<file path="src/rtl/mem_sched_pkg.sv">
// rtl/mem_sched_pkg.sv - shared types and default parameters for the memory scheduler
// Purpose : DMA state encoding and bus-width / trigger-address defaults used by
//           mem_sched and mem_sched_dma.
// Ports   : none (package)
package mem_sched_pkg;

  localparam int REG_WIDTH      = 8;
  localparam int DEF_ADDR_WIDTH = 16;
  localparam int DEF_DATA_WIDTH = REG_WIDTH;
  localparam int DEF_DMA_LEN    = 256;
  localparam logic [15:0] DEF_DMA_TRIG_ADDR = 16'h4014;

  // Raw encodings kept for code that still compares against plain vectors.
  localparam logic [1:0] ST_IDLE  = 2'd0;
  localparam logic [1:0] ST_ALIGN = 2'd1;
  localparam logic [1:0] ST_RUN   = 2'd2;
  localparam logic [1:0] ST_DRAIN = 2'd3;

  typedef enum logic [1:0] {
    DMA_IDLE  = ST_IDLE,
    DMA_ALIGN = ST_ALIGN,
    DMA_RUN   = ST_RUN,
    DMA_DRAIN = ST_DRAIN
  } dma_state_e;

endpackage

</file>
<file path="src/rtl/mem_sched_dma.sv">
// rtl/mem_sched_dma.sv - OAM DMA engine: FSM, page/index counters, OAM write pipeline
// Purpose : Copies DMA_LEN bytes from page {page, 8'hxx} into OAM, one read per
//           granted cycle, writing OAM the cycle after each read.
//           Optional macro MEM_SCHED_DMA_ALIGN_EN adds a free-running parity bit;
//           a trigger accepted on odd parity stretches ALIGN to two cycles.
// Ports   : clk, reset_n        clock, synchronous active-low reset
//           i_trig, i_trig_page trigger strobe and page number (CPU write data)
//           i_preempt           loader owns the memory port this cycle
//           o_dma_req/o_dma_addr read request and address for the priority mux
//           o_idle, o_busy      FSM is / is not in IDLE
//           o_oam_we/o_oam_addr OAM write strobe and byte index
module mem_sched_dma
  import mem_sched_pkg::*;
#(
  parameter int ADDR_WIDTH = DEF_ADDR_WIDTH,
  parameter int DATA_WIDTH = DEF_DATA_WIDTH,
  parameter int DMA_LEN    = DEF_DMA_LEN
) (
  input  logic                  clk,
  input  logic                  reset_n,
  input  logic                  i_trig,
  input  logic [DATA_WIDTH-1:0] i_trig_page,
  input  logic                  i_preempt,
  output logic                  o_dma_req,
  output logic [ADDR_WIDTH-1:0] o_dma_addr,
  output logic                  o_idle,
  output logic                  o_busy,
  output logic                  o_oam_we,
  output logic [7:0]            o_oam_addr
);

  localparam int         PAGE_W   = ADDR_WIDTH - 8;
  localparam logic [7:0] IDX_MASK = 8'(DMA_LEN - 1);

  dma_state_e        r_state;
  logic [PAGE_W-1:0] r_page;
  logic [7:0]        r_idx;
  logic [7:0]        r_oam_idx;
  logic              r_oam_pend;
  logic              w_read;
`ifdef MEM_SCHED_DMA_ALIGN_EN
  logic              r_parity;
  logic              r_align_extra;
`endif

  // A read goes out only in RUN and only when the loader is not on the port.
  assign w_read     = (r_state == DMA_RUN) && !i_preempt;
  assign o_dma_req  = (r_state == DMA_RUN);
  assign o_dma_addr = {r_page, r_idx};
  assign o_idle     = (r_state == DMA_IDLE);
  assign o_busy     = (r_state != DMA_IDLE);
  assign o_oam_we   = r_oam_pend;
  assign o_oam_addr = r_oam_idx;

  always_ff @(posedge clk) begin
    if (!reset_n) begin
      r_state    <= DMA_IDLE;
      r_page     <= '0;
      r_idx      <= '0;
      r_oam_idx  <= '0;
      r_oam_pend <= 1'b0;
`ifdef MEM_SCHED_DMA_ALIGN_EN
      r_parity      <= 1'b0;
      r_align_extra <= 1'b0;
`endif
    end else begin
`ifdef MEM_SCHED_DMA_ALIGN_EN
      r_parity <= ~r_parity;
`endif
      // OAM write lands one cycle after its read, when mem_rdata is valid.
      r_oam_pend <= w_read;
      if (w_read) begin
        r_oam_idx <= r_idx;
      end
      case (r_state)
        DMA_IDLE: begin
          if (i_trig) begin
            r_page  <= PAGE_W'(i_trig_page);
            r_idx   <= '0;
            r_state <= DMA_ALIGN;
`ifdef MEM_SCHED_DMA_ALIGN_EN
            r_align_extra <= r_parity;
`endif
          end
        end
        DMA_ALIGN: begin
`ifdef MEM_SCHED_DMA_ALIGN_EN
          if (r_align_extra) begin
            r_align_extra <= 1'b0;
          end else begin
            r_state <= DMA_RUN;
          end
`else
          r_state <= DMA_RUN;
`endif
        end
        DMA_RUN: begin
          if (w_read) begin
            // Index wraps inside the page; it never carries into r_page.
            r_idx <= (r_idx + 8'd1) & IDX_MASK;
            if (r_idx == IDX_MASK) begin
              r_state <= DMA_DRAIN;
            end
          end
        end
        DMA_DRAIN: r_state <= DMA_IDLE;
        default:   r_state <= DMA_IDLE;
      endcase
    end
  end

endmodule

</file>
<file path="src/rtl/mem_sched.sv">
// rtl/mem_sched.sv - single-port memory scheduler for loader, OAM DMA and CPU
// Purpose : Grants one memory access per cycle, loader > DMA > CPU. A CPU write
//           to DMA_TRIG_ADDR starts a page-to-OAM copy and stalls the CPU until
//           it finishes. Build option MEM_SCHED_DMA_ALIGN_EN (see mem_sched_dma).
// Ports   : clk, reset_n                          clock, sync active-low reset
//           cpu_req/we/addr/wdata, cpu_rdy/rdata  CPU port
//           ld_valid/addr/data, ld_ready          loader write port
//           mem_en/we/addr/wdata, mem_rdata       flat memory port (1-cycle read)
//           oam_we/addr/wdata                     OAM write port
//           dma_busy                              DMA in progress
module mem_sched
  import mem_sched_pkg::*;
#(
  parameter int                    ADDR_WIDTH    = DEF_ADDR_WIDTH,
  parameter int                    DATA_WIDTH    = DEF_DATA_WIDTH,
  parameter int                    DMA_LEN       = DEF_DMA_LEN,
  parameter logic [ADDR_WIDTH-1:0] DMA_TRIG_ADDR = DEF_DMA_TRIG_ADDR
) (
  input  logic                  clk,
  input  logic                  reset_n,
  input  logic                  cpu_req,
  input  logic                  cpu_we,
  input  logic [ADDR_WIDTH-1:0] cpu_addr,
  input  logic [DATA_WIDTH-1:0] cpu_wdata,
  output logic                  cpu_rdy,
  output logic [DATA_WIDTH-1:0] cpu_rdata,
  input  logic                  ld_valid,
  input  logic [ADDR_WIDTH-1:0] ld_addr,
  input  logic [DATA_WIDTH-1:0] ld_data,
  output logic                  ld_ready,
  output logic                  mem_en,
  output logic                  mem_we,
  output logic [ADDR_WIDTH-1:0] mem_addr,
  output logic [DATA_WIDTH-1:0] mem_wdata,
  input  logic [DATA_WIDTH-1:0] mem_rdata,
  output logic                  oam_we,
  output logic [7:0]            oam_addr,
  output logic [DATA_WIDTH-1:0] oam_wdata,
  output logic                  dma_busy
);

  logic                  w_dma_req;
  logic [ADDR_WIDTH-1:0] w_dma_addr;
  logic                  w_dma_idle;
  logic                  w_dma_busy;
  logic                  w_oam_we;
  logic [7:0]            w_oam_addr;
  logic                  w_dma_go;
  logic                  w_cpu_go;
  logic                  w_trig;
  logic                  r_rd_pend;
  logic [DATA_WIDTH-1:0] r_rdata;

  assign w_dma_go = w_dma_req && !ld_valid;
  assign w_cpu_go = cpu_req && !ld_valid && w_dma_idle;
  assign w_trig   = w_cpu_go && cpu_we && (cpu_addr == DMA_TRIG_ADDR);

  mem_sched_dma #(
    .ADDR_WIDTH (ADDR_WIDTH),
    .DATA_WIDTH (DATA_WIDTH),
    .DMA_LEN    (DMA_LEN)
  ) u_dma (
    .clk         (clk),
    .reset_n     (reset_n),
    .i_trig      (w_trig),
    .i_trig_page (cpu_wdata),
    .i_preempt   (ld_valid),
    .o_dma_req   (w_dma_req),
    .o_dma_addr  (w_dma_addr),
    .o_idle      (w_dma_idle),
    .o_busy      (w_dma_busy),
    .o_oam_we    (w_oam_we),
    .o_oam_addr  (w_oam_addr)
  );

  // All outputs are forced low while reset_n is asserted, so an in-flight
  // OAM write or memory strobe never escapes in the reset cycle.
  assign cpu_rdy   = reset_n && w_cpu_go;
  assign ld_ready  = reset_n && ld_valid;
  assign dma_busy  = reset_n && w_dma_busy;
  assign oam_we    = reset_n && w_oam_we;
  assign oam_addr  = oam_we ? w_oam_addr : 8'd0;
  assign oam_wdata = oam_we ? mem_rdata : '0;

  always_comb begin
    mem_en    = 1'b0;
    mem_we    = 1'b0;
    mem_addr  = '0;
    mem_wdata = '0;
    if (reset_n) begin
      if (ld_valid) begin
        mem_en    = 1'b1;
        mem_we    = 1'b1;
        mem_addr  = ld_addr;
        mem_wdata = ld_data;
      end else if (w_dma_go) begin
        mem_en   = 1'b1;
        mem_addr = w_dma_addr;
      end else if (w_cpu_go && !w_trig) begin
        // The trigger write is consumed here and never reaches memory.
        mem_en    = 1'b1;
        mem_we    = cpu_we;
        mem_addr  = cpu_addr;
        mem_wdata = cpu_we ? cpu_wdata : '0;
      end
    end
  end

  // Read data is presented straight from memory in the cycle after the
  // accepted read and captured so it stays put until the next CPU read.
  always_ff @(posedge clk) begin
    if (!reset_n) begin
      r_rd_pend <= 1'b0;
      r_rdata   <= '0;
    end else begin
      r_rd_pend <= w_cpu_go && !cpu_we;
      if (r_rd_pend) begin
        r_rdata <= mem_rdata;
      end
    end
  end

  assign cpu_rdata = !reset_n ? '0 : (r_rd_pend ? mem_rdata : r_rdata);

endmodule

</file>
<file path="config.mk">
export PLATFORM = asap7
export DESIGN_NAME = mem_sched
export DESIGN_NICKNAME = d
export VERILOG_FILES = /design/src/rtl/mem_sched_pkg.sv /design/src/rtl/mem_sched_dma.sv /design/src/rtl/mem_sched.sv
export SDC_FILE = /design/constraint.sdc
export NUM_CORES = 1
export LEC_CHECK = 0
export ABC_CLOCK_PERIOD_IN_PS = 330
export CAP_MARGIN = 20
export CORE_ASPECT_RATIO = 0.7
export CORE_MARGIN = 1
export CORE_UTILIZATION = 25
export CORNER = TC
export DETAILED_ROUTE_END_ITERATION = 10
export DONT_BUFFER_PORTS = 1
export RECOVER_POWER = 25
export REMOVE_ABC_BUFFERS = 1
export SYNTH_ARGS = -nofsm -noshare
export SYNTH_HDL_FRONTEND = slang
export SYNTH_SLANG_ARGS = --single-unit
</file>
<file path="constraint.sdc">
# times in ps, capacitances in fF
create_clock -name clk -period 330 [get_ports clk]
set_input_delay 33 -clock clk [delete_from_list [all_inputs] [get_ports clk]]
set_output_delay 33 -clock clk [all_outputs]
set_load 2 [all_outputs]
</file>
# Word level (Yosys, flattened, before mapping)
# Cells that the tools add are included.
# Widths: inputs -> output; s select.
[totals] regBits=36 output_inout_bits=54
[op_classes] n_addsub=1 eq_ne=8 n_reduce_logical=20 n_mux=28
[ops] op="$mux 8" count=11
[ops] op="$mux 16" count=4
[ops] op="$eq 16x15->1 const B" count=1
[ops] op="$pmux 8 s2" count=1
[ops] op="$logic_and 1x1->1" count=11
[ops] op="$add 8x1->8 const B" count=1
[ops] op="$eq 8x8->1 const B" count=1
[ops] op="$mux 1" count=8
[ops] op="$pmux 2 s4" count=1
[ops] op="$mux 2" count=3
[ops] op="$ne 2x1->1 const B" count=3
[ops] op="$reduce_and 3->1" count=2
[ops] op="$eq 2x2->1 const B" count=2
[ops] op="$reduce_bool 2->1" count=2
[ops] op="$logic_not 1->1" count=3
[ops] op="$eq 2x1->1 const B" count=1
[ops] op="$logic_not 2->1" count=1
[ops] op="$reduce_and 2->1" count=1

# Longest topological paths before layout
# Gate-level depths: netlist of the first run.
[logic_depth] ltp_word=11 ltp_mapped=6

# Modules after synthesis
# Synthesis of the first run repeated with hierarchy kept, for this count alone.
[unflattened] hier_cells=340 area_unflattened_um2=39.016
[by_module_without_submodules] module="mem_sched" instances=1 cells_per_inst=197 area_per_inst_um2=21.010 seq_area_each_um2=2.624
[by_module_without_submodules] module="mem_sched_dma" instances=1 cells_per_inst=143 area_per_inst_um2=18.006 seq_area_each_um2=7.873

# Worst setup path after synthesis of the first run
# No wires, ideal clock.
[synth_timing] kind="flip-flop to output port" from="reg u_dma.r_state[0]" to="out mem_wdata[0]" t_arrival_ps=244.8 stages_incl_launch_ff=7 path_buffers=1 slack_ps=52.2 cell_sequence="DFFHQNx1 -> NAND2x1 -> OR3x1 -> OR3x1 -> OA211x2 -> BUFx6f -> AO32x1"
[synth_between] elab_chain_cells=10 word_cells_on_any_way=12 classes_between="1 x eq/ne; 4 x mux; 7 x reduce/logical"
[synth_lines] element="start: declaration" line="mem_sched_dma.sv:35" text="dma_state_e r_state;"
[synth_lines] element="start signal: assignment" line="mem_sched_dma.sv:57" text="r_state <= DMA_IDLE;"
[synth_lines] element="start signal: assignment" line="mem_sched_dma.sv:80" text="r_state <= DMA_ALIGN;"
[synth_lines] element="start signal: assignment" line="mem_sched_dma.sv:94" text="r_state <= DMA_RUN;"
[synth_lines] element="$logic_not 2->1" line="mem_sched_dma.sv:50" text="assign o_idle = (r_state == DMA_IDLE);"
[synth_lines] element="$logic_and 1x1->1" line="mem_sched.sv:55" text="assign w_cpu_go = cpu_req && !ld_valid && w_dma_idle;"
[synth_lines] element="$logic_and 1x1->1 (2 in series)" line="mem_sched.sv:56" text="assign w_trig = w_cpu_go && cpu_we && (cpu_addr == DMA_TRIG_ADDR);"
[synth_lines] element="$logic_not 1->1" line="mem_sched.sv:99" text="end else if (w_cpu_go && !w_trig) begin"
[synth_lines] element="$logic_and 1x1->1" line="mem_sched.sv:99"
[synth_lines] element="$mux 8" line="mem_sched.sv:99"
[synth_lines] element="$mux 8 *" line="mem_sched.sv:96" text="end else if (w_dma_go) begin"
[synth_lines] element="$mux 8 *" line="mem_sched.sv:91" text="if (ld_valid) begin"
[synth_lines] element="$mux 8 *" line="mem_sched.sv:90" text="if (reset_n) begin"
[synth_lines] element="end: declaration" line="mem_sched.sv:34" text="output logic [DATA_WIDTH-1:0] mem_wdata,"
# Every way passes the cells marked *; elsewhere a longest branch is shown, timed or not.

# Worst setup path in the final report of the first run
[layout_timing] from="reg u_dma.r_state[0]" to="out mem_wdata[4]"
# The elaborated chain is that of the path after synthesis.

==> flow_summary.yaml, run 1 <==
route:
  vias: 2656
  wl_m2_um: 330
  m3WireLength_um: 346
  routed_wl_um: 886
  wl_per_cell_um: 2.561
  viasPerCell: 7.676
  drtIter0Drc: 78
  wl_m4_um: 153
  dr.pass1.iters: 4
  drc: 0
  detail-route-antenna-nets: 0
sta:
  max_clock_freq_ghz: 3.041
  rsz0062_at_grt: "true"
  max_slew_margin_pct: 64.47
  post-route-period-util_pct: 99.64
  slew_violations: 0
  holdWs_ps: 1.438
  min_period_ps: 328.8
  skew_ps: 3.095
  fin_tns_setup_ps: 0
  setup_viol: 0
  hold_viol_final: 0
  tightest_slew_ps: 113.7
logic_synthesis:
  synthDistinctLibCells: 25
  synth_compound_area_share_pct: 24.79
  yosys.area.top_type_share_pct: 33.49
  yosys.area.top_type: "DFFHQNx1"
  synthSimpleGateAreaFrac_pct: 31.95
  async_reset_ff_share_pct: 0
  synth_comb_area_leader: "simple AND/OR/NAND/NOR gates"
  synthTopCellsByArea: "DFFHQNx1 (33%), AO222x2 (7.3%), AND3x1 (6.1%)"
  ys_ff_latch: 36
  synth_adder_area_share_pct: 0
  syn_area_per_cell_um2: 0.1196
  synth_common_cells: "DFFHQNx1 (36), INVx1 (33), AND3x1 (22), AND2x2 (21), NAND2x1 (19)"
  ys_warn_count: 1
  synth_xor_xnor_area_share_pct: 0.5116
  synthCells: 262
  seq_area_frac_synth_pct: 33.49
  synth_most_common_cell: "DFFHQNx1"
  synth_area_um2: 31.35
  ys.flop_type: "DFFHQNx1"
placed_design:
  dp_hpwl_um: 652.2
  dp.cells: 315
  place.port_buffers: 0
  routabilityCongestion: 0.5918
cts:
  cts_made_buffers: 5
  clk_pin_slew_ps: 22
  cts_num_sinks: 36
  ctsLongestPathBuffers: 2
  cts_root_buffer: "BUFx4"
  clk_latency_ps: 56
  tritoncts: "built"
  cts.htree.levels: 2
layout:
  regArea_um2: 10.50
  finalNonFillerCells: 346
  nets: 338
  area.growth.synth_to_final_pct: 11.40
  drive_above_1_share_pct: 34.17
  fill_cells: 526
  multi_input_area_um2: 18.08
  num_antenna_cells: 0
hold_path:
  hold_class: "in2reg"
critical_path:
  crit_path_cell_trace: "NAND2x1 -> OR3x1 -> OR3x1 -> OA211x2 -> AO32x1"
  crit_path_end_kind: "output port"
  crit_top_cell: "OR3x1"
  crit_arrival_ps: 296
  crit_path_start_kind: "register"
  max_stage_delay_ps: 68
  crit_family: "simple AND/OR/NAND/NOR gates"
  cp_max_fo: 5
  crit_buf_inv: 0
  worst-setup-path-type: "reg2out"
  required_ps: 297
  crit_slowest_cell: "DFFHQNx1"
floorplan:
  start_util_pct: 25.60
  die_x_um: 15.38
  pin_count: 115
  core.rowCount: 34
  fp.dieH_um: 11.37
  fp.dieArea_um2: 174.9
  core_um2: 122.4
grt:
  gr-total-overflow: 0
  grt_pass1_wl_um: 1274
  grt.total_usage_pct: 5.904
  grt_max_degree: 67
  grt_pass1_vias: 2437
power_and_ir_drop:
  p_comb_share_pct: 10.4
  power.density_nw_per_um2: 7046
  p_switching_uw: 59.90
  max-vdd-ir-drop_uv: 1983
  power.total_uw: 246.0
  switching_share_pct: 24.34
  p_clk_share_pct: 36.8
  internal-power_uw: 186.1
  pwr-share-seq_pct: 52.9
  leakagePower_nw: 31.91
run_status:
  status: "finished, final reports clean"
flow_run:
  maxCapViolCount: 0
[flip-flops by register name, indices dropped and copies added, names as in the netlist]
signal            cells
u_dma.r_page          8
u_dma.r_state         2
u_dma.o_oam_we        1
r_rdata               8
u_dma.r_idx           8
u_dma.o_oam_addr      8
r_rd_pend             1
[kinds of logic after synthesis]
family / Yosys count
AO/OA/AOI/OAI: 64
XOR/XNOR: 1
AND/OR/NAND/NOR: 109
buffers and inverters: 52
flip-flops: 36
[per-stage QoR]
step / setup slack, ps / instance area, um2 / util, %
after floorplan: 42.34 / 29.89 / -
after global placement: 48.70 / 32.22 / 26.32
after detailed placement: 46.22 / 32.22 / 26.32
after CTS: 0.9029 / 34.63 / 28.28
after global routing: -6.168 / 34.92 / 28.52
final: 1.203 / 34.92 / 28.52
[per-layer routing]
| metal | vias up | share of wire [%] | global-route usage (%) |
|---|---|---|---|
| M7 | - | 0 | 0 |
| M6 | 0 | 0 | 0 |
| M5 | 0 | 6.4 | 1.302 |
| M4 | 66 | 17 | 4.277 |
| M3 | 266 | 39 | 9.893 |
| M2 | 1336 | 37 | 13.62 |
| M1 | 988 | - | - |
[cell type report]
cell class | count | area share (%)
sequential | 36 | 30.06
timing repair buffer | 26 | 5.887
inverter | 33 | 4.134
clock buffer | 7 | 2.255
clock inverter | 1 | 0.2088
multi-input combinational | 175 | 51.77
tap | 68 | 5.678
[worst register-to-register path, stage delays in order (launching register included)]
cell and delay [ps]:
DFFHQNx1 70, OR4x1 52, OR3x1 45, OR3x1 39, NAND2x1 13, AND4x1 32
[timing repair]
action | CTS | global route
setup buffers | 3 | 2
gates cloned | 1 | 0
endpoints found under the hold margin | 27 | 1
hold buffers | 16 | 1
pin swaps | 4 | 9
resized for setup | 0 | 2
endpoints found under the setup margin | 10 | 12
[layout by cell type (no fill, tap or decap)]
master / instances
OR3x1: 7
BUFx4: 5
NOR3x1: 1
BUFx4f: 1
OA21x2: 8
OAI21x1: 4
AND2x2: 21
AO221x1: 1
OR5x1: 3
OR3x2: 1
AND3x1: 22
NOR2x1: 8
NAND2x1: 19
OA211x2: 12
INVx3: 1
OR2x2: 5
AO222x2: 13
AO21x1: 14
AO32x1: 10
AND4x1: 14
BUFx10: 1
INVx1: 33
AO22x1: 1
BUFx2: 18
AOI22x1: 1
XOR2x2: 1
BUFx3: 8
AOI21x1: 1
DFFHQNx1: 36
OR4x1: 8
[power groups by stage]
stage / Combinational, mW / Clock, mW / Sequential [mW]
2_1_floorplan: 0.0184 / 0 / 0.136
3_3_place_gp: 0.0204 / 0 / 0.136
3_5_place_dp: 0.0205 / 0 / 0.136
4_1_cts: 0.0253 / 0.0914 / 0.130
5_1_grt: 0.0266 / 0.0962 / 0.130
6_report: 0.0255 / 0.0904 / 0.130
[worst paths after layout]
path	startpoint	to	slack, ps	depth (start not counted)
min reg2reg	u_dma.o_oam_addr[0]$_SDFFE_PN0P_	u_dma.o_oam_addr[0]$_SDFFE_PN0P_	68	2
max	u_dma.r_state[0]$_SDFFE_PN0P_	mem_wdata[4]	1	5
min	mem_rdata[2]	r_rdata[2]$_DFF_P_	1	3
max reg2reg	u_dma.r_idx[3]$_SDFFE_PN0P_	u_dma.r_idx[7]$_SDFFE_PN0P_	68	5
No activity file was read; power rests on OpenSTA's default activity.
==> inputs of run 2 (changes only) <==
==> constraint.sdc (replaced) <==
# times in ps, capacitances in fF
create_clock -name clk -period 330 [get_ports clk]
set_input_delay 33 -clock clk [delete_from_list [all_inputs] [get_ports clk]]
set_output_delay 33 -clock clk [all_outputs]
set_load 0.5 [all_outputs]
==> run 2 against run 1 <==
Core utilization up 0.19 points. Die area unchanged. Cell count up 0.58%. Clock skew up 0.24 ps. Setup slack better by 8.6 ps.
==> flow_summary.yaml, run 2 (synthesized netlist as in run 1, its figures left out) <==
run_status:
  status: "finished, final reports clean"
sta:
  fin_tns_setup_ps: 0
  post-route-period-util_pct: 97.02
  setup_viol: 0
  skew_ps: 3.333
  max_clock_freq_ghz: 3.123
  rsz0062_at_grt: "false"
  hold_viol_final: 0
  min_period_ps: 320.2
  max_slew_margin_pct: 66.09
  tightest_slew_ps: 108.5
  slew_violations: 0
layout:
  num_antenna_cells: 0
  multi_input_area_um2: 18.21
  nets: 340
  final_cell_mix: "DFFHQNx1 (36), INVx1 (33), AND3x1 (22)"
  regArea_um2: 10.50
  area.growth.synth_to_final_pct: 12.14
  drive_above_1_share_pct: 35.36
  fill_cells: 525
  fin_area_um2: 35.15
  final_common_cell: "DFFHQNx1"
placed_design:
  dp_hpwl_um: 653.4
  place.port_buffers: 0
  placedInstanceArea_um2: 32.13
  routabilityCongestion: 0.5641
route:
  viasPerCell: 7.701
  dr.pass1.iters: 4
  routed_wl_um: 884
  detail-route-antenna-nets: 0
  vias: 2680
  drtIter0Drc: 74
  drc: 0
  wl_per_cell_um: 2.540
cts:
  cts_made_buffers: 5
  cts_root_buffer: "BUFx4"
  clk_latency_ps: 56
  cts_num_sinks: 36
  clk_pin_slew_ps: 23
  ctsLongestPathBuffers: 2
  tritoncts: "built"
  cts.htree.levels: 2
critical_path:
  crit_path_end_kind: "output port"
  rr_worst_depth: 6
  r2r_end: "u_dma.r_idx[3]$_SDFFE_PN0P_"
  rr_startpoint: "u_dma.r_state[1]$_SDFFE_PN0P_"
  worst-setup-path-type: "reg2out"
  required_ps: 297
  crit_arrival_ps: 287
  cp_max_fo: 5
  r2r_setup_slack_ps: 70
  crit_path_start_kind: "register"
floorplan:
  die_x_um: 15.38
  core.rowCount: 34
  fp.dieArea_um2: 174.9
  start_util_pct: 25.60
  fp.dieH_um: 11.37
  core_um2: 122.4
  pin_count: 115
grt:
  grt_pass1_vias: 2462
  grt.total_usage_pct: 5.880
  grt_pass1_wl_um: 1264
  grt_max_degree: 66
  gr-total-overflow: 0
power_and_ir_drop:
  pwr-share-seq_pct: 53.8
  power.density_nw_per_um2: 6883
  switching_share_pct: 22.94
  p_clk_share_pct: 37.1
  p_switching_uw: 55.51
  max-vdd-ir-drop_uv: 1630
  internal-power_uw: 186.4
  p_comb_share_pct: 9.2
  leakagePower_nw: 32.17
flow_run:
  maxCapViolCount: 0
hold_path:
  hold_class: "in2reg"
  hold_depth: 2
  min_from: "cpu_req"
  holdPathEnd: "r_rd_pend$_SDFF_PN0_"
run 2: cell count changes in the layout (fill, tap and decap cells not counted), sizes merged:
cell,change
BUF,+2
run 2: layout make-up:
class | count | share of cell area, %
well taps | 68 | 5.641
multi-input cells | 175 | 51.80
clock inverters | 1 | 0.2074
repair buffers | 28 | 6.139
clock buffers | 7 | 2.240
inverters | 33 | 4.106
flip-flops and latches | 36 | 29.86
run 2: critical path: stages, from the launching register on:
cell,delay (ps)
DFFHQNx1,63
NAND2x1,16
OR3x1,32
OR3x1,40
OA211x2,44
AO32x1,34
run 2: metrics by stage:
step                power (mW)  setup slack [ps]  cells  hold slack [ps]  util (%)
detailed placement      0.1523             50.80    314            46.03     26.24
floorplan               0.1500             46.60    243            34.85         -
CTS                     0.2424             1.143    344           0.5722     28.38
global placement        0.1522             54.50    314            42.83     26.24
finish                  0.2420             9.819    348            3.198     28.71
global route            0.2484            0.9479    348            2.249     28.71
run 2: routing by layer:
metal | share of wire, % | routed length (um) | global-route usage [%] | up-vias
M7 | 0 | 0 | 0 | -
M6 | 0 | 0 | 0 | 0
M5 | 7.1 | 63 | 1.523 | 0
M4 | 19 | 168 | 4.208 | 65
M3 | 37 | 324 | 9.548 | 283
M2 | 37 | 327 | 13.78 | 1340
M1 | - | - | - | 992
run 2: repair_timing:
action                                 4_1_cts  5_1_grt
gates resized for setup                      1        3
hold buffers                                18        1
pin swaps                                    1        7
cloned                                       1        0
setup endpoints to repair                   10       11
setup buffers                                3        3
endpoints found under the hold margin       27        3
run 2: power groups by stage:
| stage | Clock [mW] | Sequential, mW | Combinational [mW] |
|---|---|---|---|
| floorplan | 0 | 0.136 | 0.0144 |
| global placement | 0 | 0.136 | 0.0165 |
| detailed placement | 0 | 0.136 | 0.0166 |
| CTS | 0.0906 | 0.130 | 0.0216 |
| global route | 0.0950 | 0.130 | 0.0232 |
| finish | 0.0897 | 0.130 | 0.0222 |
run 2: worst max-delay path by stage:
| stage | start | endpoint | cells after the start |
|---|---|---|---|
| 2_1_floorplan | u_dma.r_state[1]$_SDFFE_PN0P_ | mem_addr[10] | 4 |
| 3_3_place_gp | u_dma.r_state[0]$_SDFFE_PN0P_ | mem_wdata[5] | 5 |
| 3_5_place_dp | u_dma.r_state[0]$_SDFFE_PN0P_ | mem_wdata[5] | 5 |
| 4_1_cts | u_dma.r_state[0]$_SDFFE_PN0P_ | mem_wdata[5] | 5 |
| 5_1_grt | u_dma.r_state[0]$_SDFFE_PN0P_ | mem_wdata[2] | 5 |
| 6_report | u_dma.r_state[0]$_SDFFE_PN0P_ | mem_wdata[5] | 5 |
==> inputs of run 3 (changes only) <==
--- a/config.mk
+++ b/config.mk
@@ -14,7 +14,6 @@
 export DETAILED_ROUTE_END_ITERATION = 10
 export DONT_BUFFER_PORTS = 1
 export RECOVER_POWER = 25
-export REMOVE_ABC_BUFFERS = 1
 export SYNTH_ARGS = -nofsm -noshare
 export SYNTH_HDL_FRONTEND = slang
 export SYNTH_SLANG_ARGS = --single-unit
==> run 3 against run 2 <==
Critical path type unchanged. Via count is 0.75% higher. Critical path depth stayed put. Routed wire length is 5.1% higher. Non-clock buffer count is 2 lower. Power is 21% higher. Flip-flop and latch count stayed put. Sequential share of layout area is 0.29 points lower. Hold slack better by 2.1 ps. Cell count is 0.57% lower. The run now ends with setup timing unresolved.
==> flow_summary.yaml, run 3 (synthesized netlist as in run 1, its figures left out) <==
cts:
  cts.htree.levels: 2
  clk_pin_slew_ps: 25
  cts_num_sinks: 36
  ctsLongestPathBuffers: 2
  clk_latency_ps: 57
  cts_root_buffer: "BUFx4"
  tritoncts: "built"
  cts_made_buffers: 5
hold_path:
  min_from: "reset_n"
  hold_class: "in2reg"
placed_design:
  place_ws_ps: 52.04
  dp_hpwl_um: 671.6
  routabilityCongestion: 0.5545
  place.port_buffers: 0
  dp.cells: 313
  placedInstanceArea_um2: 32.05
power_and_ir_drop:
  max-vdd-ir-drop_uv: 2132
  pwr-share-seq_pct: 44.5
  p_clk_share_pct: 47.9
  power.density_nw_per_um2: 8238
  p_switching_uw: 61.21
  switching_share_pct: 20.93
  leakagePower_nw: 32.58
  internal-power_uw: 231.2
  p_comb_share_pct: 7.7
route:
  routed_wl_um: 929
  dr.pass1.iters: 4
  wl_per_cell_um: 2.685
  viasPerCell: 7.803
  detail-route-antenna-nets: 0
  vias: 2700
  drc: 0
  drtIter0Drc: 79
floorplan:
  pin_count: 115
  core.rowCount: 34
  core_um2: 122.4
  die_x_um: 15.38
  start_util_pct: 25.60
  fp.dieH_um: 11.37
  fp.dieArea_um2: 174.9
sta:
  setup_viol: 8
  slew_violations: 0
  skew_ps: 3.327
  hold_viol_final: 0
  holdWs_ps: 5.345
  tightest_slew_ps: 110.0
  max_slew_margin_pct: 65.61
  max_clock_freq_ghz: 2.999
  rsz0062_at_grt: "true"
  min_period_ps: 333.4
  post-route-period-util_pct: 101.0
  setup_ws_ps: -3.410
layout:
  finalNonFillerCells: 346
  final_common_cell: "DFFHQNx1"
  drive_above_1_share_pct: 34.53
  area.growth.synth_to_final_pct: 13.26
  fin_area_um2: 35.50
  nets: 338
  fin_util_pct: 28.99
  num_antenna_cells: 0
  fill_cells: 550
  final_cell_mix: "DFFHQNx1 (36), INVx1 (33), AND3x1 (22), BUFx2 (22), AND2x2 (21)"
critical_path:
  worst-setup-path-type: "reg2out"
  required_ps: 297
  crit_arrival_ps: 300
  rr_startpoint: "u_dma.r_state[1]$_SDFFE_PN0P_"
  cp_max_fo: 5
  crit_path_start_kind: "register"
  crit_path_start: "u_dma.r_state[1]$_SDFFE_PN0P_"
  crit_path_end_kind: "output port"
grt:
  gr-total-overflow: 0
  grt_pass1_vias: 2510
  grt_max_degree: 61
  grt_pass1_wl_um: 1327
  grt.total_usage_pct: 6.218
flow_run:
  maxCapViolCount: 0
logic_synthesis:
  synth_nets: 323
run_status:
  violations: "setup timing"
  status: "finished with violations"
-- run 3: cell count changes in the layout (fill, tap and decap cells not counted), sizes merged --
cell | previous run | this run
BUF | 35 | 33
-- run 3: repair_timing --
| item | in CTS | in global routing |
|---|---|---|
| cloned | 1 | 0 |
| pin swaps | 5 | 3 |
| hold buffers | 20 | 0 |
| hold endpoints to repair | 26 | 0 |
| gates resized for setup | 1 | 1 |
| endpoints found under the setup margin | 10 | 12 |
| setup buffers | 2 | 2 |
-- run 3: area by class of cell --
cell class                 instances  area (um2)  share of cell area (%)
clock buffer                       7       1.385                   3.901
clock inverter                     1      0.1021                  0.2875
inverter                          33       1.443                   4.066
multi-input combinational        175       18.14                   51.09
sequential                        36       10.50                   29.57
tap                               68       1.983                   5.585
timing repair buffer              26       1.954                   5.503
-- run 3: path summary, 6_finish.rpt --
path | end | slack [ps] | depth (start not counted)
worst max-delay path | mem_wdata[5] | -3 | 5
worst min-delay path | u_dma.r_idx[5]$_SDFFE_PN0P_ | 5 | 3
worst max register to register | u_dma.r_idx[3]$_SDFFE_PN0P_ | 60 | 6
worst min register to register | r_rdata[1]$_DFF_P_ | 67 | 2
-- run 3: worst max-delay path, stage by stage (launching register included) --
cell and delay (ps):
DFFHQNx1 68, NAND2x1 16, OR3x1 38, OR3x1 43
OA211x2 43, AO32x1 34
-- run 3: stage by stage --
step	TNS, ps	total power, mW
2_1_floorplan	0	0.1555
3_3_place_gp	0	0.1520
3_5_place_dp	0	0.1522
4_1_cts	-4.565	0.2938
5_1_grt	-98.09	0.2990
6_report	-21.56	0.2925
-- run 3: per-layer routing --
metal | up-vias | GRT usage (%) | wire (um)
M7 | - | 0 | 0
M6 | 0 | 0 | 0
M5 | 0 | 1.302 | 65
M4 | 69 | 3.288 | 145
M3 | 267 | 11.15 | 371
M2 | 1376 | 14.67 | 346
M1 | 988 | - | -
-- run 3: power by group through the flow --
stage	Combinational, mW	Clock [mW]	Sequential, mW
after floorplan	0.0201	0	0.135
after CTS	0.0226	0.141	0.130
final	0.0224	0.140	0.130
after detailed placement	0.0165	0	0.136
after global placement	0.0164	0	0.136
after global routing	0.0235	0.145	0.130
